$ cat src/rtl/bin2bcd_seq.sv
// bin2bcd_seq: sequential double-dabble binary to packed BCD converter with valid/ready handshakes
module bin2bcd_seq #(
  parameter int W = 8,
  parameter int DIGITS = 3
) (
  input  logic                  clk,
  input  logic                  rst,
  input  logic                  in_valid,
  output logic                  in_ready,
  input  logic [W-1:0]          bin,
  output logic                  out_valid,
  input  logic                  out_ready,
  output logic [4*DIGITS-1:0]   bcd,
  output logic                  busy
);
  localparam int BW = 4 * DIGITS;
  localparam int CW = $clog2(W + 1);
  typedef enum logic [1:0] {IDLE, SHIFT, HOLD} state_t;
  state_t state, state_n;
  logic [W-1:0] sh;
  logic [BW-1:0] acc, adj, acc_n;
  logic [CW-1:0] cnt;
  logic last;
  for (genvar d = 0; d < DIGITS; d++) begin : g_adj
    assign adj[4*d +: 4] = acc[4*d +: 4] >= 4'd5 ? acc[4*d +: 4] + 4'd3 : acc[4*d +: 4];
  end
  assign acc_n = {adj[BW-2:0], sh[W-1]};
  assign last = cnt == CW'(W - 1);
  assign in_ready = state == IDLE;
  assign busy = state == SHIFT;
  assign out_valid = state == HOLD;
  always_ff @(posedge clk or posedge rst)
    if (rst) state <= IDLE;
    else state <= state_n;
  always_comb
    state_n = state == IDLE  ? (in_valid ? SHIFT : IDLE) :
              state == SHIFT ? (last ? HOLD : SHIFT) :
                               (out_ready ? IDLE : HOLD);
  // bcd only changes on the final shift, so it keeps the last result through IDLE
  always_ff @(posedge clk or posedge rst)
    if (rst) begin
      sh  <= '0;
      acc <= '0;
      cnt <= '0;
      bcd <= '0;
    end else if (state == IDLE && in_valid) begin
      sh  <= bin;
      acc <= '0;
      cnt <= '0;
    end else if (state == SHIFT) begin
      sh  <= {sh[W-2:0], 1'b0};
      acc <= acc_n;
      cnt <= cnt + 1'b1;
      if (last) bcd <= acc_n;
    end
endmodule

$ cat config.mk
export PLATFORM = asap7
export DESIGN_NAME = bin2bcd_seq
export DESIGN_NICKNAME = d
export VERILOG_FILES = /design/src/rtl/bin2bcd_seq.sv
export SDC_FILE = /design/constraint.sdc
export NUM_CORES = 1
export LEC_CHECK = 0
export BUFFER_PORTS_ARGS = -buffer_cell BUFx2_ASAP7_75t_R
export CAP_MARGIN = 20
export CORE_UTILIZATION = 58
export CORNER = WC
export CTS_CLUSTER_SIZE = 20
export DETAILED_ROUTE_END_ITERATION = 16
export PLACE_DENSITY = 0.91
export SYNTH_ARGS = -nofsm -noshare
export SYNTH_HDL_FRONTEND = slang
export SYNTH_SLANG_ARGS = --single-unit
$ cat constraint.sdc
# times in ps, capacitances in fF
create_clock -name clk -period 535 [get_ports clk]
set_clock_uncertainty 20 [all_clocks]
set_input_delay 80.25 -clock clk [delete_from_list [all_inputs] [get_ports clk]]
set_output_delay 80.25 -clock clk [all_outputs]
set_load 1 [all_outputs]
# After elaboration in Yosys (flattened, before gate mapping)
# Index checks and enable logic that the tools add are counted.
totals:
  register_bits: 38
  output_inout_bits: 15
  elab_cells: 34
  inputBits: 12
classes:
  n_bitwise: 1
  eq_ne: 3
  magnitude_cmp: 3
  muxes: 14
  n_reduce_logical: 4
  add_sub_neg: 4
ops:
  columns: ["op", "n"]
  rows:
  - ["two-way mux 12 bit", 2]
  - ["two-way mux 4 bit", 4]
  - ["two-way mux 8 bit", 2]
  - ["greater-or-equal comparator 4 x 3 -> 1 bit (second input constant)", 3]
  - ["adder 4 x 2 -> 4 bit (second input constant)", 2]
  - ["two-way mux 2 bit", 4]
  - ["adder 4 x 1 -> 4 bit (second input constant)", 1]
  - ["== test 4 x 3 -> 1 bit (second input constant)", 1]
  - ["adder 3 x 2 -> 3 bit (second input constant)", 1]
  - ["two-way mux 3 bit", 1]
  - ["AND reduction 3 bit", 1]
  - ["== test 2 x 1 -> 1 bit (second input constant)", 1]
  - ["== test 2 bit (second input constant)", 1]
  - ["logical NOT 2 bit", 1]
  - ["nonzero test 2 bit", 1]
  - ["logical AND 1 bit", 1]
  - ["two-way mux 1 bit", 1]
  - ["inverter 1 bit", 1]

# Longest topological paths before layout
# Gate-level depths: netlist (run 1).
depth:
  depth_word: 4
  mapped_depth: 6
  mapped_depth_nobuf: 5

# Worst setup path before layout (run 1)
# Ideal clock, no wire load.
synth_path:
  path_kind: "flip-flop to flip-flop"
  start: "reg cnt[0]"
  end: "reg bcd[6]"
  n_path_buf: 2
  period_less_slack_ps: 404.6
  path_slack_ps: 130.4
  arrival_time_ps: 350.5
  t_required_ps: 480.9
  path_stages_with_launch: 7
  setup_time_ps: 34.1
  path_cell_list: "DFFASRHQNx1 OR3x1 OR4x1 BUFx6f BUFx12f NAND2x1 OA21x2"
synth_via:
  elab_chain_len: 2
synth_lines:
  columns: ["item", "line_no", "text"]
  rows:
  - ["start: declaration", "22", "logic [CW-1:0] cnt;"]
  - ["start signal: assignment", "53", "cnt <= cnt + 1'b1;"]
  - ["== test 4 x 3 -> 1 bit", "28", "assign last = cnt == CW'(W - 1);"]
  - ["AND reduction 3 bit (no line)", null, null]
  - ["end signal: assignment", "54", "if (last) bcd <= acc_n;"]
  - ["end: declaration", "13", "output logic [4*DIGITS-1:0] bcd,"]
# Every way passes these cells.
# A chain may end at the register's enable or synchronous reset.

# Worst setup path in the final report (run 1)
layout_path:
  start: "reg state[1]"
  end: "out busy"
layout_via:
  elab_chain_len: 1
layout_lines:
  columns: ["item", "line_no", "text"]
  rows:
  - ["start: declaration", "19", "state_t state, state_n;"]
  - ["start signal: assignment", "34", "else state <= state_n;"]
  - ["== test 2 x 1 -> 1 bit", "30", "assign busy = state == SHIFT;"]
  - ["end: declaration", "14", "output logic busy"]
# Every way passes these cells.

==> results of run 1 <==
[routing by layer]
layer	vias up	share of wire [%]	GRT usage (%)
M3	109	51	15.4
M4	14	11	3.28
M2	1044	36	16.6
M5	0	2.0	2.02
M6	0	0	0
M7	-	0	0
M1	734	-	-
[cells by family (layout without fill, tap and decap cells)]
kind of cell | count (synthesis) | after routing | share of synthesized area (%)
buffers and inverters | 50 | 72 | 10.1
other | 1 | 38 | 0.154
xor gates and xnor gates | 3 | 3 | 1.69
DFF | 38 | 38 | 50.6
AOI/OAI and AO/OA | 66 | 66 | 24.3
and+or+nand+nor | 39 | 39 | 13.1
[timing repair]
item,4_1_cts,5_1_grt
resized for setup,0,1
endpoints found under the setup margin,0,1
endpoints found under the hold margin,1,0
setup buffers,0,0
hold buffers,1,0
[critical path, stage by stage, from the launching register on]
cell,delay [ps]
DFFASRHQNx1,139
BUFx6f,55
NAND2x2,45
INVx2,42
BUFx2,41
[stage by stage]
| step | worst slack, ps | hold WS [ps] | power, mW | util [%] | std cells |
|---|---|---|---|---|---|
| after CTS | 4.07 | 10.2 | 0.311 | 70.4 | 306 |
| after global routing | 14.1 | 6.94 | 0.323 | 70.4 | 306 |
| after detailed placement | 55.6 | 63.0 | 0.280 | 69.1 | 299 |
| after global placement | 63.3 | 60.6 | 0.278 | 69.1 | 299 |
| final | 34.0 | 11.5 | 0.310 | 70.4 | 306 |
| after floorplan | 130 | 52.1 | 0.260 | - | 234 |
[synthesized netlist by cell type]
master	number	share of area, %
OA21x2	13	4.7
AND3x1	3	0.92
NOR2x1	6	1.8
AND4x1	2	0.72
AOI21x1	4	1.6
BUFx12f	1	0.92
XNOR2x2	3	1.7
NAND3x1	1	0.56
DFFASRHQNx1	38	51
OR2x4	2	0.82
INVx1	34	5.2
AO32x1	13	5.3
BUFx2	12	3.1
OR4x2	1	0.41
OR3x1	6	1.8
OAI22x1	3	1.5
BUFx6f	1	0.51
OAI21x1	8	3.3
OA211x2	2	0.82
AND2x2	5	1.5
TIEHIx1	1	0.15
OR4x1	1	0.36
NAND2x1	10	3.1
AND2x4	1	0.51
NAND2x2	1	0.51
AO21x1	23	7.1
INVx2	2	0.41
[how the worst max path moves through the flow]
stage / end / startpoint / cells after the start
floorplan: bcd[6]$_DFFE_PP0P_ / cnt[0]$_DFFE_PP0P_ / 6
global placement: bcd[9]$_DFFE_PP0P_ / cnt[0]$_DFFE_PP0P_ / 5
detailed placement: bcd[10]$_DFFE_PP0P_ / cnt[0]$_DFFE_PP0P_ / 5
CTS: busy / state[0]$_DFF_PP0_ / 4
global route: busy / state[1]$_DFF_PP0_ / 4
finish: busy / state[1]$_DFF_PP0_ / 4
[sequential cells by signal, indices dropped and copies added, names as in the netlist]
name / flops
bcd: 12
cnt: 4
state: 2
sh: 8
acc: 12
[report_power, final]
part           internal, mW  total (mW)  leakage, nW  switching [mW]
combinational        0.0780       0.153          201          0.0749
clock                0.0124      0.0313         8.02          0.0189
sequential            0.101       0.126         83.5          0.0252
[cell type report]
cell class                 instances  area (sq um)
clock buffer                       6         0.539
fill                             242          13.9
inverter                          36          1.63
multi-input combinational        108          11.1
sequential                        38          14.4
tap                               50          1.46
tie                               38          1.66
timing repair buffer              30          2.26
==> results.cfg, run 1 <==
[layout]
final_cell_mix = DFFASRHQNx1, TIEHIx1, BUFx2
fin_nets = 269
final_area_sq_um = 33.1
syn2layout_area_growth_pct = 16.2
antenna_cells = 0
drive_gt1_share_pct = 26.6

[placed_design]
post_dp_cell_area_sq_um = 32.5
hpwlAfterDp_um = 336
place_congestion = 0.513
io_buffer_count = 26

[power_and_ir_drop]
p_leak_nw = 292
power.density_nw_per_um2 = 9380
ir_worst_vdd_uv = 2030

[clock_tree]
clock_latency_ps = 77
cts_sinks = 38
htree_levels = 2
cts_buffers = 5
clk_pin_slew_ps = 47
clockRootBuffer = BUFx2
clk_path_buf_depth = 2
cts_tree = done

[hold_path]
holdPathStages = 3
hp-start = out_ready
min_to = state[1]$_DFF_PP0_
min_path_type = input pin to flip-flop

[critical_path]
worstSetupEndpointType = output pin
crit_fanout = 13
worst_ep_required_time_ps = 435
critPathKind = flip-flop to output pin
rr_worst_depth = 5
rrSetupSlack_ps = 48
cp.arrival_ps = 401
rr_startpoint = cnt[0]$_DFFE_PP0P_
r2r-end = bcd[9]$_DFFE_PP0P_
cp-start-kind = flip-flop

[synth]
netlist_area_sq_um = 28.5
synth_cells = 197
avgSynthCellArea_sq_um = 0.145
ys_warn_count = 1
synth_cell_types = 27
ys_seq_elements = 38
yosysSeqAreaShare_pct = 50.6

[sta]
tightest_slew_ps = 247
rsz0062_at_grt = false
finalSetupViolations = 0
finalMaxSlewViolations = 0
relSlewSlack_pct = 23.0
clock.fmax_mhz = 2000
fin_crit_ps = 501
period_share_pct = 93.6
tns_ps = 0
hold_viol_final = 0

[route]
ant_nets = 0
drt_pre_antenna_iters = 3
wl_um = 453
avgRoutedWirePerCell_um = 1.48
drt_iter0_markers = 42
routed-wl-m3_um = 231
drc = 0
routed_via_density = 6.21
m2Wirelength_um = 161
vias = 1901
m4_length_um = 51

[grt]
grt_pass1_wl_um = 778
grt-ovfl-total = 0
grt_usage_pct = 7.60
grt_start_max_net_pins = 39
grt_pass1_vias = 1783

[floorplan]
die_w_um = 9.01
die_h_um = 9.01
dieArea_sq_um = 81.1
core-area_sq_um = 47.0
start_util_pct = 60.6
rows = 25
pin_count = 27

[run]
cap_violations = 0

[run_status]
status = complete, no violations
Note: power is estimated with default switching activity, not from simulation.
==> inputs of run 2 (changes only) <==
--- a/config.mk
+++ b/config.mk
@@ -7,11 +7,14 @@
 export LEC_CHECK = 0
 export BUFFER_PORTS_ARGS = -buffer_cell BUFx2_ASAP7_75t_R
 export CAP_MARGIN = 20
-export CORE_UTILIZATION = 58
+export CELL_PAD_IN_SITES_DETAIL_PLACEMENT = 0
+export CELL_PAD_IN_SITES_GLOBAL_PLACEMENT = 1
+export CORE_UTILIZATION = 47
 export CORNER = WC
 export CTS_CLUSTER_SIZE = 20
 export DETAILED_ROUTE_END_ITERATION = 16
 export PLACE_DENSITY = 0.91
+export RECOVER_POWER = 25
 export SYNTH_ARGS = -nofsm -noshare
 export SYNTH_HDL_FRONTEND = slang
 export SYNTH_SLANG_ARGS = --single-unit
==> run 2 against run 1 <==
  * The run now ends with max-slew violations unresolved
  * Combinational power is essentially flat
  * Critical path type unchanged
  * Power grew 3.2%
  * First-iteration DRC count shrank 12%
  * Sequential power is essentially flat
  * Largest power group unchanged
  * Critical path depth is the same
==> results.cfg, run 2 (same netlist as run 1, synthesis figures left out) <==
[layout]
reg_top3 = acc (12), bcd (12), sh (8)
drive_gt1_share_pct = 26.9
syn2layout_area_growth_pct = 18.0
post-route-util_pct = 57.5
fillers = 315
fin_nets = 271
register_area_sq_um = 14.4
final_cell_mix = DFFASRHQNx1, TIEHIx1, BUFx2
antenna_cells = 0
multi_input_area_sq_um = 11.1

[sta]
rsz0062_at_grt = false
finalMaxSlewViolations = 39
finalSetupViolations = 0
tns_ps = 0
fin_crit_ps = 492
tightest_slew_ps = 491
period_share_pct = 92.0
hold_viol_final = 0
relSlewSlack_pct = -53.4
clock.fmax_mhz = 2030

[grt]
grt-ovfl-total = 0
grt_start_max_net_pins = 39
grt_pass1_vias = 1694
grt_pass1_wl_um = 761
grt_usage_pct = 6.05

[placed_design]
io_buffer_count = 26
hpwlAfterDp_um = 338
place_congestion = 0.537

[clock_tree]
cts_buffers = 5
clk_path_buf_depth = 2
htree_levels = 2
clock_latency_ps = 77
post-cts-setup-buffers = 0
cts_sinks = 38
clockRootBuffer = BUFx2
cts_resized = 0
clk_pin_slew_ps = 50
cts_tree = done

[hold_path]
min_to = sh[0]$_DFFE_PP0P_
holdPathStages = 2
hp-start = bin[0]
min_path_type = input pin to flip-flop

[critical_path]
crit_fanout = 9
rr_startpoint = cnt[1]$_DFFE_PP0P_
worst_ep_required_time_ps = 435
cp-start-kind = flip-flop
cp.arrival_ps = 392
rr_worst_depth = 5
crit_path_max_incr_delay_ps = 130
r2r-end = bcd[0]$_DFFE_PP0P_
crit_chain = INVx1 -> NAND2x2 -> INVx2 -> BUFx2
cp-startpoint = state[0]$_DFF_PP0_
crit_slowest_cell = DFFASRHQNx1
critPathKind = flip-flop to output pin
rrSetupSlack_ps = 68
worstSetupEndpointType = output pin

[power_and_ir_drop]
power.density_nw_per_um2 = 9540
p_leak_nw = 296
ir_worst_vdd_uv = 2050

[floorplan]
dieArea_sq_um = 95.7
die_h_um = 9.78
core-area_sq_um = 58.4
die_w_um = 9.78
pin_count = 27
rows = 28
start_util_pct = 48.8

[route]
routed_via_density = 6.14
drt_pre_antenna_iters = 2
vias = 1939
avgRoutedWirePerCell_um = 1.47
drc = 0
ant_nets = 0
wl_um = 464
drt_iter0_markers = 37

[run_status]
status = complete, but fails checks
violations = max-slew violations

[run]
cap_violations = 0
==> run 2: cell types whose count changed in the layout (fill, tap and decap cells not counted) <==
cell | before | now
BUFx2 | 34 | 38
INVx1 | 32 | 34
INVx2 | 4 | 2
BUFx10 | 0 | 1
BUFx6f | 1 | 0
==> run 2: worst max path at each step <==
stage / endpoint / slack (ps) / cells past startpoint
2_1_floorplan: bcd[6]$_DFFE_PP0P_ / 130 / 6
3_3_place_gp: bcd[2]$_DFFE_PP0P_ / 85 / 5
3_5_place_dp: bcd[0]$_DFFE_PP0P_ / 80 / 5
4_1_cts: busy / 39 / 4
5_1_grt: busy / 20 / 4
6_report: busy / 43 / 4
==> run 2: area by class of cell <==
type | count | share of cell area (%)
sequential | 38 | 42.9
multi-input combinational | 108 | 33.2
timing repair buffer | 32 | 6.94
tie | 38 | 4.95
tap | 56 | 4.86
inverter | 36 | 4.77
clock buffer | 8 | 2.43
==> run 2: worst max-delay path: cells and delay by family (launching register included) <==
family	cells	cell delay, ps
flip-flops	1	130
buffers and inverters	3	157
AND/OR/NAND/NOR	1	28
==> run 2: power by group <==
group / switching, mW / internal, mW
Sequential: 0.0233 / 0.101
Combinational: 0.0769 / 0.0788
Clock: 0.0204 / 0.0199
==> run 2: layer usage <==
metal / vias up / track usage, % / wire length (um) / part of all wire (%)
M1: 740 / - / - / -
M2: 1080 / 13.9 / 189 / 41
M4: 12 / 2.72 / 42 / 9.1
M6: 0 / 0 / 0 / 0
M5: 0 / 1.70 / 11 / 2.4
M3: 107 / 11.4 / 220 / 47
M7: - / 0 / 0 / 0
==> run 2: what timing repair did <==
action | in CTS | in global routing
endpoints found under the setup margin | 0 | 0
hold buffers | 1 | 0
hold endpoints to repair | 1 | 0
==> run 2: stage by stage <==
stage               hold WS, ps  setup slack (ps)  area [sq um]  instances  power (mW)
global placement           61.1              85.0          32.7        307       0.280
detailed placement         61.8              79.7          32.7        307       0.282
finish                     10.3              42.8          33.6        316       0.320
floorplan                  52.1               130          30.1        234       0.260
CTS                        7.39              39.4          33.6        316       0.322
global route               3.59              20.2          33.6        316       0.333
==> inputs of run 3 (changes only) <==
--- a/config.mk
+++ b/config.mk
@@ -13,8 +13,10 @@
 export CORNER = WC
 export CTS_CLUSTER_SIZE = 20
 export DETAILED_ROUTE_END_ITERATION = 16
+export MAX_ROUTING_LAYER = M5
 export PLACE_DENSITY = 0.91
 export RECOVER_POWER = 25
+export REMOVE_ABC_BUFFERS = 1
 export SYNTH_ARGS = -nofsm -noshare
 export SYNTH_HDL_FRONTEND = slang
 export SYNTH_SLANG_ARGS = --single-unit
==> run 3 against run 2 <==
  * The run still ends with max-slew violations unresolved
  * Sequential share of layout area is 0.38 points higher
  * Fmax is 3.1% higher
  * Hold slack better by 1.2 ps
  * Global-route usage is 2.1 points higher
  * Die area stayed put
  * Via count is 2.7% lower
==> results.cfg, run 3 (same netlist as run 1, synthesis figures left out) <==
[route]
routed_via_density = 6.01
drt_iter0_markers = 51
drc = 0
drt_pre_antenna_iters = 2
m2Wirelength_um = 190
m4_length_um = 37
vias = 1886
wl_um = 467
routed-wl-m3_um = 228
ant_nets = 0
avgRoutedWirePerCell_um = 1.49
route.top_layer_used = M5

[placed_design]
hpwlAfterDp_um = 332
io_buffer_count = 26
place_congestion = 0.531

[clock_tree]
clockRootBuffer = BUFx2
clk_path_buf_depth = 2
cts_buffers = 5
htree_levels = 2
cts_sinks = 38
clock_latency_ps = 76
clk_pin_slew_ps = 48
post-cts-setup-buffers = 0
cts_tree = done

[sta]
finalSetupViolations = 0
clock.fmax_mhz = 2090
period_share_pct = 89.2
hold_viol_final = 0
relSlewSlack_pct = -53.4
rsz0062_at_grt = false
tightest_slew_ps = 491
finalMaxSlewViolations = 39
tns_ps = 0
fin_crit_ps = 477

[critical_path]
cp.arrival_ps = 377
rr_startpoint = cnt[1]$_DFFE_PP0P_
crit_fanout = 16
cp-start-kind = flip-flop
rrSetupSlack_ps = 92
worstSetupEndpointType = output pin
critPathKind = flip-flop to output pin
cp-startpoint = state[0]$_DFF_PP0_
worst_ep_required_time_ps = 435

[power_and_ir_drop]
seqPwrFrac_pct = 40.0
p_sw_share_pct = 38.7
p_int_mw = 0.190
p_leak_nw = 292
ir_worst_vdd_uv = 1950
combPwrFrac_pct = 50.3
clkPwrFrac_pct = 9.6
power.density_nw_per_um2 = 9310
p_total_mw = 0.310
switchingPower_mw = 0.120

[floorplan]
dieArea_sq_um = 95.7
start_util_pct = 48.8
pin_count = 27
rows = 28
core-area_sq_um = 58.4
die_w_um = 9.78
die_h_um = 9.78

[layout]
final_cell_mix = DFFASRHQNx1, TIEHIx1, BUFx2
antenna_cells = 0
fillers = 328
fin_nets = 270
syn2layout_area_growth_pct = 16.9
reg_top3 = acc (12), bcd (12), sh (8)
drive_gt1_share_pct = 26.7

[grt]
grt_pass1_wl_um = 787
grt-ovfl-total = 0
grt_start_max_net_pins = 39
grt_pass1_vias = 1741
grt_usage_pct = 8.19

[run_status]
status = complete, but fails checks
violations = max-slew violations

[hold_path]
min_path_type = input pin to flip-flop
hp-start = bin[0]

[run]
cap_violations = 0
## run 3: cell types whose count changed in the layout (fill, tap and decap cells not counted)
cell / previous run / this run
BUFx6f: 0 / 1
BUFx10: 1 / 0
INVx2: 2 / 3
BUFx2: 38 / 37
BUFx8: 1 / 0
INVx1: 34 / 33
## run 3: worst max-delay path: stages (launching register included)
cell	delay, ps
DFFASRHQNx1	133
INVx2	69
NAND2x2	25
INVx2	33
BUFx2	38
## run 3: routing by layer
metal | vias up | global-route usage [%]
M7 | - | -
M4 | 14 | 2.18
M6 | 0 | -
M5 | 0 | 1.83
M3 | 99 | 12.2
M2 | 1036 | 14.6
M1 | 737 | -
## run 3: cell type report
cell class | count | area, sq um | area share, %
clock buffers | 7 | 0.510 | 1.53
well taps | 56 | 1.63 | 4.90
tie cells | 38 | 1.66 | 4.99
flip-flops and latches | 38 | 14.4 | 43.3
repair buffers | 31 | 2.33 | 7.01
inverters | 36 | 1.62 | 4.86
multi-input cells | 108 | 11.1 | 33.5
## run 3: path summary, 6_finish.rpt
kind | endpoint | cells past startpoint
min | sh[0]$_DFFE_PP0P_ | 2
min reg2reg | acc[0]$_DFFE_PP0P_ | 1
max reg2reg | bcd[10]$_DFFE_PP0P_ | 5
max | busy | 4
min in group asynchronous | sh[3]$_DFFE_PP0P_ | 2
max in group asynchronous | bcd[10]$_DFFE_PP0P_ | 2
## run 3: what timing repair did
action                                  4_1_cts  5_1_grt
resized for setup                             0        1
endpoints found under the setup margin        0        1
hold endpoints to repair                      1        0
hold buffers                                  1        0
## run 3: stage by stage
step	instance area, sq um	instances	hold WS (ps)	util (%)	setup WS, ps
after floorplan	28.8	220	52.8	-	28.1
after detailed placement	32.7	306	63.7	56.0	81.8
after global routing	33.3	314	3.32	57.0	40.0
final	33.3	314	11.5	57.0	57.6
after CTS	33.3	314	8.98	57.0	17.6
after global placement	32.7	306	61.9	56.0	87.1
## run 3: power groups by stage
| stage | logic [mW] | registers, mW | clock network [mW] |
|---|---|---|---|
| final | 0.156 | 0.124 | 0.0299 |
| after floorplan | 0.122 | 0.126 | 0 |
| after global routing | 0.165 | 0.126 | 0.0323 |
| after detailed placement | 0.156 | 0.126 | 0 |
| after CTS | 0.157 | 0.124 | 0.0301 |
| after global placement | 0.154 | 0.126 | 0 |
